**src/rtl/matrix_pkg.sv**
```systemverilog
// Shared constants, FSM state encoding and dimension check for the matrix print controller.
package matrix_pkg;

  localparam int MAX_DIM_DEFAULT = 5;

  localparam logic [7:0] ASCII_SPACE = 8'h20;
  localparam logic [7:0] ASCII_LF    = 8'h0A;
  localparam logic [7:0] ASCII_ZERO  = 8'h30;

  typedef enum logic [2:0] {
    IDLE,
    FETCH,
    WAIT,
    CONV,
    EMIT_DIG,
    EMIT_SEP,
    EMIT_NL,
    DONE
  } state_t;

  // A dimension is usable when it is non-zero and fits the stored matrix.
  function automatic logic dim_ok(input logic [2:0] dim, input int max_dim);
    return (dim != 3'd0) && (int'(dim) <= max_dim);
  endfunction

endpackage

```
**src/rtl/bin2bcd.sv**
```systemverilog
// Combinational binary-to-BCD (shift-and-add-3) with a count of significant digits.
module bin2bcd #(
  parameter int ELEM_W = 8
) (
  input  logic [ELEM_W-1:0] bin,
  output logic [3:0]        hundreds,
  output logic [3:0]        tens,
  output logic [3:0]        ones,
  output logic [1:0]        ndig
);

  logic [ELEM_W+11:0] sh;

  // Values above 999 do not fit three digits; ELEM_W is expected to stay at 8 or 9.
  always_comb begin
    sh = {12'd0, bin};
    for (int i = 0; i < ELEM_W; i++) begin
      for (int d = 0; d < 3; d++) begin
        if (sh[ELEM_W+4*d +: 4] >= 4'd5) begin
          sh[ELEM_W+4*d +: 4] = sh[ELEM_W+4*d +: 4] + 4'd3;
        end
      end
      sh = sh << 1;
    end
    ones     = sh[ELEM_W   +: 4];
    tens     = sh[ELEM_W+4 +: 4];
    hundreds = sh[ELEM_W+8 +: 4];
    if (hundreds != 4'd0) begin
      ndig = 2'd3;
    end else if (tens != 4'd0) begin
      ndig = 2'd2;
    end else begin
      ndig = 2'd1;
    end
  end

endmodule

```
**src/rtl/matrix_print_ctrl.sv**
```systemverilog
// Reads a stored matrix element by element and streams it as decimal ASCII text,
// space-separated within a row and newline-terminated per row, over a valid/ready byte port.
module matrix_print_ctrl
  import matrix_pkg::*;
#(
  parameter int MAX_DIM = MAX_DIM_DEFAULT,
  parameter int ELEM_W  = 8
) (
  input  logic              clk,
  input  logic              rst_n,
  input  logic              start,
  input  logic [2:0]        rows,
  input  logic [2:0]        cols,
  output logic              rd_en,
  output logic [2:0]        rd_row,
  output logic [2:0]        rd_col,
  input  logic [ELEM_W-1:0] rd_data,
  output logic [7:0]        tx_data,
  output logic              tx_valid,
  input  logic              tx_ready,
  output logic              busy,
  output logic              done,
  output logic              err
);

  state_t            state_reg, state_next;
  logic [2:0]        rows_reg, cols_reg;
  logic [2:0]        row_reg, col_reg;
  logic [ELEM_W-1:0] elem_reg;
  logic [3:0]        digit_reg [0:2];
  logic [1:0]        dig_idx_reg;
  logic              err_reg;

  logic [3:0]        bcd_h, bcd_t, bcd_o;
  logic [1:0]        bcd_n;
  logic [7:0]        dig_ascii [0:2];
  logic              start_ok, start_bad;
  logic              last_col, last_row, last_digit;

  assign start_ok   = start && dim_ok(rows, MAX_DIM) && dim_ok(cols, MAX_DIM);
  assign start_bad  = start && !start_ok;
  assign last_col   = (col_reg == cols_reg - 3'd1);
  assign last_row   = (row_reg == rows_reg - 3'd1);
  assign last_digit = (dig_idx_reg == 2'd0);

  bin2bcd #(.ELEM_W(ELEM_W)) u_bin2bcd (
    .bin      (elem_reg),
    .hundreds (bcd_h),
    .tens     (bcd_t),
    .ones     (bcd_o),
    .ndig     (bcd_n)
  );

  // digit_reg[0] is the ones digit; dig_idx_reg counts down to emit MSB first.
  for (genvar gi = 0; gi < 3; gi++) begin : g_ascii
    assign dig_ascii[gi] = ASCII_ZERO | {4'b0000, digit_reg[gi]};
  end

  always_ff @(posedge clk or negedge rst_n) begin
    if (!rst_n) begin
      state_reg <= IDLE;
    end else begin
      state_reg <= state_next;
    end
  end

  always_comb begin
    state_next = state_reg;
    case (state_reg)
      IDLE:     if (start_ok) state_next = FETCH;
      FETCH:    state_next = WAIT;
      WAIT:     state_next = CONV;
      CONV:     state_next = EMIT_DIG;
      EMIT_DIG: if (tx_ready && last_digit) state_next = last_col ? EMIT_NL : EMIT_SEP;
      EMIT_SEP: if (tx_ready) state_next = FETCH;
      EMIT_NL:  if (tx_ready) state_next = last_row ? DONE : FETCH;
      DONE:     state_next = IDLE;
      default:  state_next = IDLE;
    endcase
  end

  always_ff @(posedge clk or negedge rst_n) begin
    if (!rst_n) begin
      rows_reg    <= 3'd0;
      cols_reg    <= 3'd0;
      row_reg     <= 3'd0;
      col_reg     <= 3'd0;
      elem_reg    <= '0;
      dig_idx_reg <= 2'd0;
      err_reg     <= 1'b0;
      for (int i = 0; i < 3; i++) digit_reg[i] <= 4'd0;
    end else begin
      err_reg <= (state_reg == IDLE) && start_bad;
      case (state_reg)
        IDLE: begin
          if (start_ok) begin
            rows_reg <= rows;
            cols_reg <= cols;
            row_reg  <= 3'd0;
            col_reg  <= 3'd0;
          end
        end
        // rd_data is only valid during WAIT, so it is captured on the edge into CONV.
        WAIT: elem_reg <= rd_data;
        CONV: begin
          digit_reg[2] <= bcd_h;
          digit_reg[1] <= bcd_t;
          digit_reg[0] <= bcd_o;
          dig_idx_reg  <= bcd_n - 2'd1;
        end
        EMIT_DIG: if (tx_ready && !last_digit) dig_idx_reg <= dig_idx_reg - 2'd1;
        EMIT_SEP: if (tx_ready) col_reg <= col_reg + 3'd1;
        EMIT_NL: begin
          if (tx_ready) begin
            col_reg <= 3'd0;
            row_reg <= row_reg + 3'd1;
          end
        end
        default: ;
      endcase
    end
  end

  assign rd_row = row_reg;
  assign rd_col = col_reg;
  assign err    = err_reg;

  always_comb begin
    rd_en    = 1'b0;
    tx_valid = 1'b0;
    tx_data  = 8'h00;
    busy     = 1'b0;
    done     = 1'b0;
    case (state_reg)
      FETCH: begin
        rd_en = 1'b1;
        busy  = 1'b1;
      end
      WAIT, CONV: busy = 1'b1;
      EMIT_DIG: begin
        busy     = 1'b1;
        tx_valid = 1'b1;
        case (dig_idx_reg)
          2'd2:    tx_data = dig_ascii[2];
          2'd1:    tx_data = dig_ascii[1];
          default: tx_data = dig_ascii[0];
        endcase
      end
      EMIT_SEP: begin
        busy     = 1'b1;
        tx_valid = 1'b1;
        tx_data  = ASCII_SPACE;
      end
      EMIT_NL: begin
        busy     = 1'b1;
        tx_valid = 1'b1;
        tx_data  = ASCII_LF;
      end
      DONE: done = 1'b1;
      default: ;
    endcase
  end

endmodule

```
**config.mk**
```make
export PLATFORM = ihp-sg13g2
export DESIGN_NAME = matrix_print_ctrl
export DESIGN_NICKNAME = d
export VERILOG_FILES = /design/src/rtl/matrix_pkg.sv /design/src/rtl/bin2bcd.sv /design/src/rtl/matrix_print_ctrl.sv
export SDC_FILE = /design/constraint.sdc
export NUM_CORES = 1
export LEC_CHECK = 0
export CORE_ASPECT_RATIO = 0.6
export CORE_MARGIN = 17
export CORE_UTILIZATION = 32
export DETAILED_ROUTE_END_ITERATION = 8
export DONT_BUFFER_PORTS = 1
export PLACE_DENSITY_LB_ADDON = 0.12
export SYNTH_ARGS = -nofsm -noshare
export SYNTH_HDL_FRONTEND = slang
export SYNTH_SLANG_ARGS = --single-unit
```
**constraint.sdc**
```tcl
create_clock -name clk -period 1.2 [get_ports clk]
set_clock_uncertainty 0.1 [all_clocks]
set_input_delay 0.24 -clock clk [delete_from_list [all_inputs] [get_ports clk]]
set_output_delay 0.24 -clock clk [all_outputs]
set_load 0.02 [all_outputs]
```
==> impl_metrics.env, run 1 <==
export IMPL_vias_per_cell=5.84
export IMPL_floorplan_die_height_microns=128
export IMPL_syn_cell_area_sq_mm=0.00475
export IMPL_yosys_warnings=1
export IMPL_final_cell_count_no_fill=459
export IMPL_netSwitchingFraction_pct=35.7
export IMPL_metal3RoutedLength_microns=6520
export IMPL_number_of_global_route_vias_before_repair=2885
export IMPL_layout_cell_share_with_drive_strength_beyond_1_pct=19.4
export IMPL_row_count=24
export IMPL_timing_slew_headroom_pct=91.0
export IMPL_grt_antenna_before_repair=0
export IMPL_drt_pre_antenna_iters=4
export IMPL_hold_class="in2reg"
export IMPL_finalSetupTns_ns=-1.26
export IMPL_period_needed_ns=1.41
export IMPL_yosysSeqAreaShare_pct=37.1
export IMPL_wl_metal4_microns=149
export IMPL_worst_setup_hold_path_clk_slew_ns=0.03
export IMPL_drt_metal2_wl_microns=4790
export IMPL_coreArea_sq_mm=0.0142
export IMPL_switching_power_mw=2.97
export IMPL_die_w_microns=191
export IMPL_final_design_instance_area_without_fill_sq_mm=0.00623
export IMPL_highest_routed_layer="Metal4"
export IMPL_cell_internal_pwr_mw=5.33
export IMPL_detail_route_drc_violations=0
export IMPL_clock_root_buffer="sg13g2_buf_8"
export IMPL_yosys_area_top_type="sg13g2_dfrbpq_1"
export IMPL_irDropWorstVdd_uv=16000
export IMPL_grt_util_all_layers_pct=6.40
export IMPL_grt_max_degree=37
export IMPL_final_count_of_negative_setup_slack_endpoints=13
export IMPL_layout_filler_cells=906
export IMPL_grt_overflow_total=0
export IMPL_timing_final_crit_share_pct=117
export IMPL_ctsLongestPathBuffers=2
export IMPL_clock_latency_ns=0.17
export IMPL_synth_lib_cells_used_distinct=32
export IMPL_placedInstanceArea_sq_mm=0.00541
export IMPL_largest_register_ff_count=10
export IMPL_clockPowerShare_pct=10.7
export IMPL_hpwlAfterDp_microns=8820
export IMPL_number_of_antenna_violating_nets_in_the_routed_design=0
export IMPL_synthTopCellsByCount="sg13g2_dfrbpq_1, sg13g2_o21ai_1, sg13g2_a21oi_1, sg13g2_nor2_1, sg13g2_mux2_1"
export IMPL_power_share_sequential_pct=33.3
export IMPL_syn_avg_cell_area_sq_um=14.4
export IMPL_reg2reg_setup_slack_ns=-0.21
export IMPL_worst_endpoint_arrival_ns=1.35
export IMPL_ys_seq_elements=36
export IMPL_num_tap_cells=0
export IMPL_drt_wl_total_microns=11500
export IMPL_postLayoutSetupSlackWorst_ns=-0.206
export IMPL_post_synth_top_area_fraction_pct=37.1
export IMPL_start_kind="flop"
export IMPL_power_density_mw_per_mm2=1330
export IMPL_leak_pwr_nw=535
export IMPL_clkSinkCount=36
export IMPL_multi_input_comb_area_sq_mm=0.00276
export IMPL_wl_per_cell_microns=25.0
export IMPL_area_of_all_sequential_standard_cells_sq_mm=0.00178
export IMPL_clock_tree_htree_level_count=3
export IMPL_p_comb_share_pct=56.0
export IMPL_first_iter_violations=131
export IMPL_initial_core_utilization_pct=33.4
export IMPL_worstMarginPinSlew_ns=0.225
export IMPL_antenna_cells_inserted=0
export IMPL_totalPowerFinal_mw=8.30
export IMPL_critical_path_required_ns=1.14
export IMPL_cts_hold_buffers_added=0
export IMPL_first_pass_grt_wire_length_microns=17800
export IMPL_finish_net_count=475
export IMPL_violations="negative setup slack"
export IMPL_die_area_sq_mm=0.0246
export IMPL_finalHoldViolations=0
export IMPL_synthesis_instances=329
export IMPL_synth_ff_type="sg13g2_dfrbpq_1"
export IMPL_area_delta_synth_final_pct=31.2
export IMPL_portBuffers=0
export IMPL_gp_congestion=0.504
export IMPL_fanout_violations=0
export IMPL_endpoint_kind="flop"
export IMPL_report_final_slew_viol_count=0
export IMPL_tritoncts="done"
export IMPL_grt_setup_unrepaired="yes"
export IMPL_timing_max_cap_violations=0
export IMPL_synth_top_cells_by_area="sg13g2_dfrbpq_1, sg13g2_mux2_1, sg13g2_o21ai_1"
export IMPL_design_portCount=37
export IMPL_status="finished with violations"
export IMPL_timing_critical_path_fanout_max=5
export IMPL_via_count=2680
export IMPL_critical_path_class="reg2reg"
export IMPL_max_fclk_ghz=0.711
export IMPL_dpl_cell_count=413
export IMPL_cts_made_buffers=9
-- final cells by class --
cell class / count / share of cell area [%]
flip-flops and latches: 36 / 28.6
inverters: 11 / 0.990
clock buffers: 9 / 3.41
clock inverters: 4 / 0.349
multi-input cells: 258 / 44.2
tie cells: 2 / 0.233
repair buffers: 139 / 22.2
-- timing repair --
item	4_1_cts	5_1_grt
setup endpoints to repair	16	19
setup buffers	14	23
resized for setup	34	31
pin swaps	23	26
-- logic make-up after synthesis --
kind of cell | synth area share (%)
AND/OR/NAND/NOR | 24.7
AO/OA/AOI/OAI | 18.7
flip-flops | 37.1
buffers and inverters | 7.14
multiplexers | 10.3
XOR/XNOR | 1.83
other | 0.153
-- path summary, 6_finish.rpt --
kind / endpoint / depth (start not counted) / startpoint
max reg2reg: dig_ascii[19]$_DFFE_PN0P_ / 9 / elem_reg[4]$_DFFE_PN0P_
min in group asynchronous: cols_reg[2]$_DFFE_PN0P_ / 0 / rst_n
max: dig_ascii[19]$_DFFE_PN0P_ / 9 / elem_reg[4]$_DFFE_PN0P_
min reg2reg: dig_ascii[11]$_DFFE_PN0P_ / 2 / dig_ascii[11]$_DFFE_PN0P_
min: err$_DFF_PN0_ / 1 / start
max in group asynchronous: rows_reg[0]$_DFFE_PN0P_ / 0 / rst_n
-- metal layers --
| layer | vias to the layer above | GRT usage, % |
|---|---|---|
| Metal1 | 1445 | - |
| Metal2 | 1201 | 11.7 |
| Metal3 | 34 | 13.5 |
| Metal4 | 0 | 0.0188 |
| Metal5 | - | 0 |
-- per-stage QoR --
stage / setup slack (ns) / hold WS [ns] / util, %
after floorplan: -0.0346 / 0.162 / -
after global placement: -0.256 / 0.177 / 38.0
after detailed placement: -0.293 / 0.180 / 38.0
after CTS: -0.185 / 0.0458 / 41.5
after global routing: -0.319 / 0.0413 / 43.8
final: -0.206 / 0.0532 / 43.8
-- power by group through the flow --
| stage | Combinational [mW] | Sequential [mW] | Clock, mW |
|---|---|---|---|
| after CTS | 4.20 | 2.77 | 0.910 |
| after global routing | 5.13 | 2.83 | 0.962 |
| after detailed placement | 3.85 | 2.74 | 0 |
| after global placement | 3.89 | 2.74 | 0 |
| final | 4.65 | 2.76 | 0.890 |
| after floorplan | 2.66 | 2.63 | 0 |
-- cells in the final DEF (no fill, tap or decap), types with 9 or more instances in the layout --
master / instances
sg13g2_nor2_1: 21
sg13g2_nor3_1: 12
sg13g2_buf_2: 23
sg13g2_dfrbpq_2: 10
sg13g2_buf_8: 24
sg13g2_a21oi_2: 9
sg13g2_mux2_1: 27
sg13g2_nand3_1: 13
sg13g2_a21oi_1: 20
sg13g2_nand2_1: 22
sg13g2_dfrbpq_1: 26
sg13g2_o21ai_1: 36
sg13g2_nor2_2: 9
sg13g2_nand2b_1: 17
sg13g2_nor2b_1: 13
sg13g2_a22oi_1: 14
sg13g2_inv_1: 14
sg13g2_buf_1: 97
-- worst max-delay path: stages (launching register included) --
cell,delay [ns]
sg13g2_dfrbpq_2,0.20
sg13g2_buf_8,0.09
sg13g2_buf_16,0.07
sg13g2_nor2_2,0.06
sg13g2_a21o_1,0.11
sg13g2_a221oi_1,0.08
sg13g2_a22oi_1,0.14
sg13g2_nand3_1,0.17
sg13g2_mux2_1,0.17
sg13g2_o21ai_1,0.07
Power figures use the tool's default switching activity.
==> run 2, diff against run 1 <==
Settings changed: MAX_ROUTING_LAYER from default to Metal4.
==> run 2 against run 1 <==
- the run still ends with negative setup slack unresolved
- setup slack improved by 0.0064 ns
- clock-buffer cell count unchanged
- global-route usage increased by 2.5 points
- first-iteration DRC count increased by 3.8%
- die area unchanged
- maximum frequency increased by 0.45%
- combinational power about the same
- sequential share of layout area unchanged
==> impl_metrics.env, run 2 (synthesized netlist as in run 1, its figures left out) <==
export IMPL_cts_made_buffers=9
export IMPL_grt_util_all_layers_pct=8.93
export IMPL_ctsLongestPathBuffers=2
export IMPL_die_area_sq_mm=0.0246
export IMPL_coreArea_sq_mm=0.0142
export IMPL_timing_final_crit_share_pct=117
export IMPL_leak_pwr_nw=535
export IMPL_via_count=2683
export IMPL_cts_hold_buffers_added=0
export IMPL_area_delta_synth_final_pct=31.2
export IMPL_timing_critical_path_fanout_max=5
export IMPL_clock_root_buffer="sg13g2_buf_8"
export IMPL_clock_latency_ns=0.17
export IMPL_finish_net_count=475
export IMPL_drt_pre_antenna_iters=4
export IMPL_period_needed_ns=1.40
export IMPL_grt_max_degree=37
export IMPL_grt_util_metal3_pct=13.5
export IMPL_number_of_global_route_vias_before_repair=2899
export IMPL_r2r_end="dig_ascii[19]$_DFFE_PN0P_"
export IMPL_tritoncts="done"
export IMPL_timing_reg2reg_worst_path_depth=9
export IMPL_grt_util_metal4_pct=0.0188
export IMPL_worstMarginPinSlew_ns=0.217
export IMPL_status="finished with violations"
export IMPL_start_kind="flop"
export IMPL_detail_route_drc_violations=0
export IMPL_metal3RoutedLength_microns=6520
export IMPL_totalPowerFinal_mw=8.32
export IMPL_critical_path_required_ns=1.14
export IMPL_worst_endpoint_arrival_ns=1.34
export IMPL_grt_setup_unrepaired="yes"
export IMPL_hold_class="in2reg"
export IMPL_report_final_slew_viol_count=0
export IMPL_die_w_microns=191
export IMPL_hpwlAfterDp_microns=8820
export IMPL_final_design_instance_area_without_fill_sq_mm=0.00623
export IMPL_placedInstanceArea_sq_mm=0.00541
export IMPL_reg2reg_setup_slack_ns=-0.20
export IMPL_floorplan_die_height_microns=128
export IMPL_fanout_violations=0
export IMPL_count_of_cells_along_the_worst_hold_path=1
export IMPL_drt_metal2_wl_microns=4870
export IMPL_row_count=24
export IMPL_most_common_cell_after_layout_fill_and_taps_aside="sg13g2_buf_1"
export IMPL_wl_metal4_microns=79
export IMPL_min_delay_start="start"
export IMPL_finalSetupTns_ns=-1.29
export IMPL_irDropWorstVdd_uv=16200
export IMPL_mostFrequentLayoutCells="sg13g2_buf_1, sg13g2_o21ai_1, sg13g2_mux2_1, sg13g2_dfrbpq_1, sg13g2_buf_8"
export IMPL_grt_overflow_total=0
export IMPL_reg2reg_launch_point="elem_reg[4]$_DFFE_PN0P_"
export IMPL_largest_register_ff_count=10
export IMPL_finalHoldViolations=0
export IMPL_final_count_of_negative_setup_slack_endpoints=14
export IMPL_grt_antenna_before_repair=0
export IMPL_grt_busiest_layer="Metal3"
export IMPL_initial_core_utilization_pct=33.4
export IMPL_postLayoutSetupSlackWorst_ns=-0.199
export IMPL_timing_slew_headroom_pct=91.4
export IMPL_final_core_utilization_pct=43.8
export IMPL_layout_cell_share_with_drive_strength_beyond_1_pct=19.4
export IMPL_number_of_antenna_violating_nets_in_the_routed_design=0
export IMPL_vias_per_cell=5.85
export IMPL_clkSinkCount=36
export IMPL_gp_congestion=0.625
export IMPL_timing_max_cap_violations=0
export IMPL_num_tap_cells=0
export IMPL_violations="negative setup slack"
export IMPL_design_portCount=37
export IMPL_clock_tree_htree_level_count=3
export IMPL_first_pass_grt_wire_length_microns=17800
export IMPL_portBuffers=0
export IMPL_power_density_mw_per_mm2=1330
export IMPL_critical_path_class="reg2reg"
export IMPL_max_fclk_ghz=0.715
export IMPL_endpoint_kind="flop"
export IMPL_wl_per_cell_microns=25.0
export IMPL_worstHoldEndpoint="err$_DFF_PN0_"
export IMPL_antenna_cells_inserted=0
export IMPL_worst_setup_hold_path_clk_slew_ns=0.03
export IMPL_use_metal2_pct=11.7
export IMPL_drt_wl_total_microns=11500
export IMPL_first_iter_violations=136
[run 2: cell counts in the layout (fill, tap and decap cells not counted)]
No cell type changed its count.
[run 2: routing by layer]
metal   share of wire [%]  vias up
Metal5                  0        -
Metal4               0.69        0
Metal3                 57       24
Metal2                 42     1211
Metal1                  -     1448
[run 2: per-stage QoR]
stage	std cells	hold WS, ns	setup slack [ns]
2_1_floorplan	330	0.162	-0.0346
3_3_place_gp	413	0.177	-0.256
3_5_place_dp	413	0.180	-0.293
4_1_cts	438	0.0458	-0.185
5_1_grt	459	0.0406	-0.319
6_report	459	0.0536	-0.199
[run 2: power by group]
group          internal, mW  switching [mW]  total (mW)
clock network         0.559           0.329       0.889
logic                  2.37            2.29        4.66
registers              2.40           0.365        2.77
total                  5.33            2.99        8.32
[run 2: critical path: stages (launching register included)]
cell and delay, ns:
sg13g2_dfrbpq_2 0.20, sg13g2_buf_8 0.09, sg13g2_buf_16 0.07, sg13g2_nor2_2 0.06, sg13g2_a21o_1 0.11, sg13g2_a221oi_1 0.08
sg13g2_a22oi_1 0.14, sg13g2_nand3_1 0.17, sg13g2_mux2_1 0.17, sg13g2_o21ai_1 0.07
[run 2: area by class of cell]
class	count	area, sq um
inverters	11	61.7
flip-flops and latches	36	1780
fillers	906	8010
tie cells	2	14.5
clock buffers	9	212
multi-input cells	258	2760
clock inverters	4	21.8
repair buffers	139	1390
[run 2: worst max-delay path by stage]
stage / start / to / slack, ns / cells after the start
after floorplan: elem_reg[4]$_DFFE_PN0P_ / dig_ascii[19]$_DFFE_PN0P_ / -0.03 / 8
after global placement: elem_reg[3]$_DFFE_PN0P_ / dig_ascii[19]$_DFFE_PN0P_ / -0.26 / 8
after detailed placement: elem_reg[3]$_DFFE_PN0P_ / dig_idx_reg[0]$_DFFE_PN0P_ / -0.29 / 8
after CTS: elem_reg[4]$_DFFE_PN0P_ / dig_ascii[19]$_DFFE_PN0P_ / -0.18 / 9
after global routing: elem_reg[4]$_DFFE_PN0P_ / dig_ascii[19]$_DFFE_PN0P_ / -0.32 / 9
final: elem_reg[4]$_DFFE_PN0P_ / dig_ascii[19]$_DFFE_PN0P_ / -0.20 / 9
[run 2: timing repair]
item,in CTS,in global routing
resized for setup,34,31
setup buffers,14,23
pin swaps,23,26
hold endpoints to repair,0,0
endpoints found under the setup margin,16,19
==> run 3, diff against run 2 <==
Settings changed: CELL_PAD_IN_SITES_DETAIL_PLACEMENT from default to 2, CELL_PAD_IN_SITES_GLOBAL_PLACEMENT from default to 2.
Clock period 1.2 ns to 1.45 ns, I/O delays scaled along.
==> run 3 against run 2 <==
- the run still ends with negative setup slack unresolved
- highest routed layer unchanged
- cell count shrank 15%
- flip-flop and latch count did not move
- worst hold slack improved by 0.044 ns
- critical path type unchanged
- final area down 13%
- via count decreased by 6.9%
- register-to-register slack better by 0.20 ns
==> impl_metrics.env, run 3 (synthesized netlist as in run 1, its figures left out) <==
export IMPL_status="finished with violations"
export IMPL_violations="negative setup slack"
export IMPL_die_w_microns=191
export IMPL_floorplan_die_height_microns=128
export IMPL_irDropWorstVdd_uv=11100
export IMPL_leak_pwr_nw=566
export IMPL_via_count=2498
export IMPL_period_needed_ns=1.45
export IMPL_highest_routed_layer="Metal4"
export IMPL_timing_max_cap_violations=0
export IMPL_final_core_utilization_pct=38.0
export IMPL_number_of_global_route_vias_before_repair=2893
export IMPL_number_of_antenna_violating_nets_in_the_routed_design=0
export IMPL_max_fclk_ghz=0.689
export IMPL_grt_util_all_layers_pct=10.2
export IMPL_vias_per_cell=6.44
export IMPL_timing_critical_path_fanout_max=7
export IMPL_clock_tree_htree_level_count=3
export IMPL_timing_final_crit_share_pct=100
export IMPL_final_count_of_negative_setup_slack_endpoints=1
export IMPL_endpoint_kind="flop"
export IMPL_worst_setup_hold_path_clk_slew_ns=0.03
export IMPL_gp_congestion=0.617
export IMPL_mostFrequentLayoutCells="sg13g2_buf_1, sg13g2_o21ai_1, sg13g2_dfrbpq_1, sg13g2_a21oi_1, sg13g2_mux2_1"
export IMPL_worst_endpoint_arrival_ns=1.40
export IMPL_clockPowerShare_pct=12.1
export IMPL_power_share_sequential_pct=36.7
export IMPL_ctsLongestPathBuffers=2
export IMPL_fanout_violations=0
export IMPL_most_common_cell_after_layout_fill_and_taps_aside="sg13g2_buf_1"
export IMPL_drt_metal2_wl_microns=5570
export IMPL_hpwlAfterDp_microns=10200
export IMPL_area_delta_synth_final_pct=13.8
export IMPL_portBuffers=0
export IMPL_coreArea_sq_mm=0.0142
export IMPL_first_iter_violations=105
export IMPL_critical_path_class="reg2reg"
export IMPL_cts_made_buffers=9
export IMPL_power_density_mw_per_mm2=1160
export IMPL_timing_slew_headroom_pct=86.9
export IMPL_area_of_all_sequential_standard_cells_sq_mm=0.00177
export IMPL_clock_root_buffer="sg13g2_buf_8"
export IMPL_num_tap_cells=0
export IMPL_detail_route_drc_violations=0
export IMPL_cell_internal_pwr_mw=3.89
export IMPL_largest_register_ff_count=10
export IMPL_antenna_cells_inserted=0
export IMPL_row_count=24
export IMPL_place_ws_ns=-0.0721
export IMPL_design_portCount=37
export IMPL_initial_core_utilization_pct=33.4
export IMPL_wl_metal4_microns=78
export IMPL_first_pass_grt_wire_length_microns=20000
export IMPL_postLayoutSetupSlackWorst_ns=-0.000911
export IMPL_layout_filler_cells=1010
export IMPL_grt_setup_unrepaired="yes"
export IMPL_multi_input_comb_area_sq_mm=0.00269
export IMPL_tritoncts="done"
export IMPL_p_comb_share_pct=51.2
export IMPL_critical_path_required_ns=1.39
export IMPL_report_final_slew_viol_count=0
export IMPL_finish_net_count=404
export IMPL_drt_wl_total_microns=12600
export IMPL_grt_antenna_before_repair=0
export IMPL_wl_per_cell_microns=32.6
export IMPL_worstMarginPinSlew_ns=0.328
export IMPL_die_area_sq_mm=0.0246
export IMPL_clkSinkCount=36
export IMPL_metal3RoutedLength_microns=6980
export IMPL_start_kind="flop"
export IMPL_clock_latency_ns=0.18
export IMPL_hold_class="in2reg"
export IMPL_grt_overflow_total=0
export IMPL_drt_pre_antenna_iters=4
export IMPL_grt_max_degree=37
export IMPL_netSwitchingFraction_pct=38.0
export IMPL_finalHoldViolations=0
export IMPL_switching_power_mw=2.39
export IMPL_layout_cell_share_with_drive_strength_beyond_1_pct=12.6
-- run 3: changes by cell type in the layout (fill, tap and decap cells not counted), sizes merged --
cell / delta
buf: -71
-- run 3: cell type report --
type,instances,share of cell area (%)
Sequential cell,36,32.8
Clock inverter,4,0.403
Timing Repair Buffer,68,11.8
Multi-Input combinational cell,258,49.6
Clock buffer,9,3.92
Tie cell,2,0.268
Inverter,11,1.21
-- run 3: path summary, 6_finish.rpt --
path	from	end	slack, ns	cells after the start
worst max-delay path	elem_reg[6]$_DFFE_PN0P_	dig_ascii[18]$_DFFE_PN0P_	-0.0009	10
worst min-delay path	start	err$_DFF_PN0_	0.1	1
worst max register to register	elem_reg[6]$_DFFE_PN0P_	dig_ascii[18]$_DFFE_PN0P_	-0.0009	10
worst min register to register	dig_ascii[0]$_DFFE_PN0P_	dig_ascii[0]$_DFFE_PN0P_	0.19	2
max in group asynchronous	rst_n	rd_col[0]$_DFFE_PN0P_	1.10	0
min in group asynchronous	rst_n	rd_row[0]$_DFFE_PN0P_	0.12	0
-- run 3: power groups by stage --
stage	clock (mW)	combinational, mW	sequential [mW]
after floorplan	0	2.20	2.18
after global placement	0	2.97	2.28
after detailed placement	0	3.05	2.30
after CTS	0.774	3.12	2.31
after global routing	0.818	3.60	2.37
final	0.759	3.21	2.31
-- run 3: what timing repair did --
| action | in CTS | in global routing |
|---|---|---|
| gates resized for setup | 11 | 20 |
| pin swaps | 6 | 8 |
| hold buffers | 0 | 0 |
| endpoints found under the setup margin | 12 | 14 |
| setup buffers | 2 | 2 |
-- run 3: per-stage QoR --
| step | hold WS [ns] | setup TNS (ns) | total power, mW | instances | area [sq um] |
|---|---|---|---|---|---|
| 6_report | 0.0977 | -0.000911 | 6.28 | 388 | 5410 |
| 5_1_grt | 0.0816 | -0.898 | 6.79 | 388 | 5410 |
| 4_1_cts | 0.0869 | 0 | 6.20 | 386 | 5320 |
| 3_5_place_dp | 0.179 | -0.251 | 5.35 | 371 | 5040 |
| 3_3_place_gp | 0.178 | -0.253 | 5.26 | 371 | 5040 |
| 2_1_floorplan | 0.162 | 0 | 4.37 | 330 | 4760 |
-- run 3: critical path, cell delays in order, from the launching register on --
cell,delay (ns)
sg13g2_dfrbpq_1,0.22
sg13g2_buf_8,0.11
sg13g2_nor2b_2,0.15
sg13g2_nand3_1,0.15
sg13g2_nand3_1,0.08
sg13g2_a22oi_1,0.12
sg13g2_buf_1,0.11
sg13g2_buf_1,0.07
sg13g2_a22oi_1,0.08
sg13g2_nor2b_1,0.05
sg13g2_o21ai_1,0.08
-- run 3: layer usage --
metal	global-route usage, %	up-vias
Metal4	0	0
Metal5	-	-
Metal1	-	1297
Metal2	14.4	1185
Metal3	14.6	16
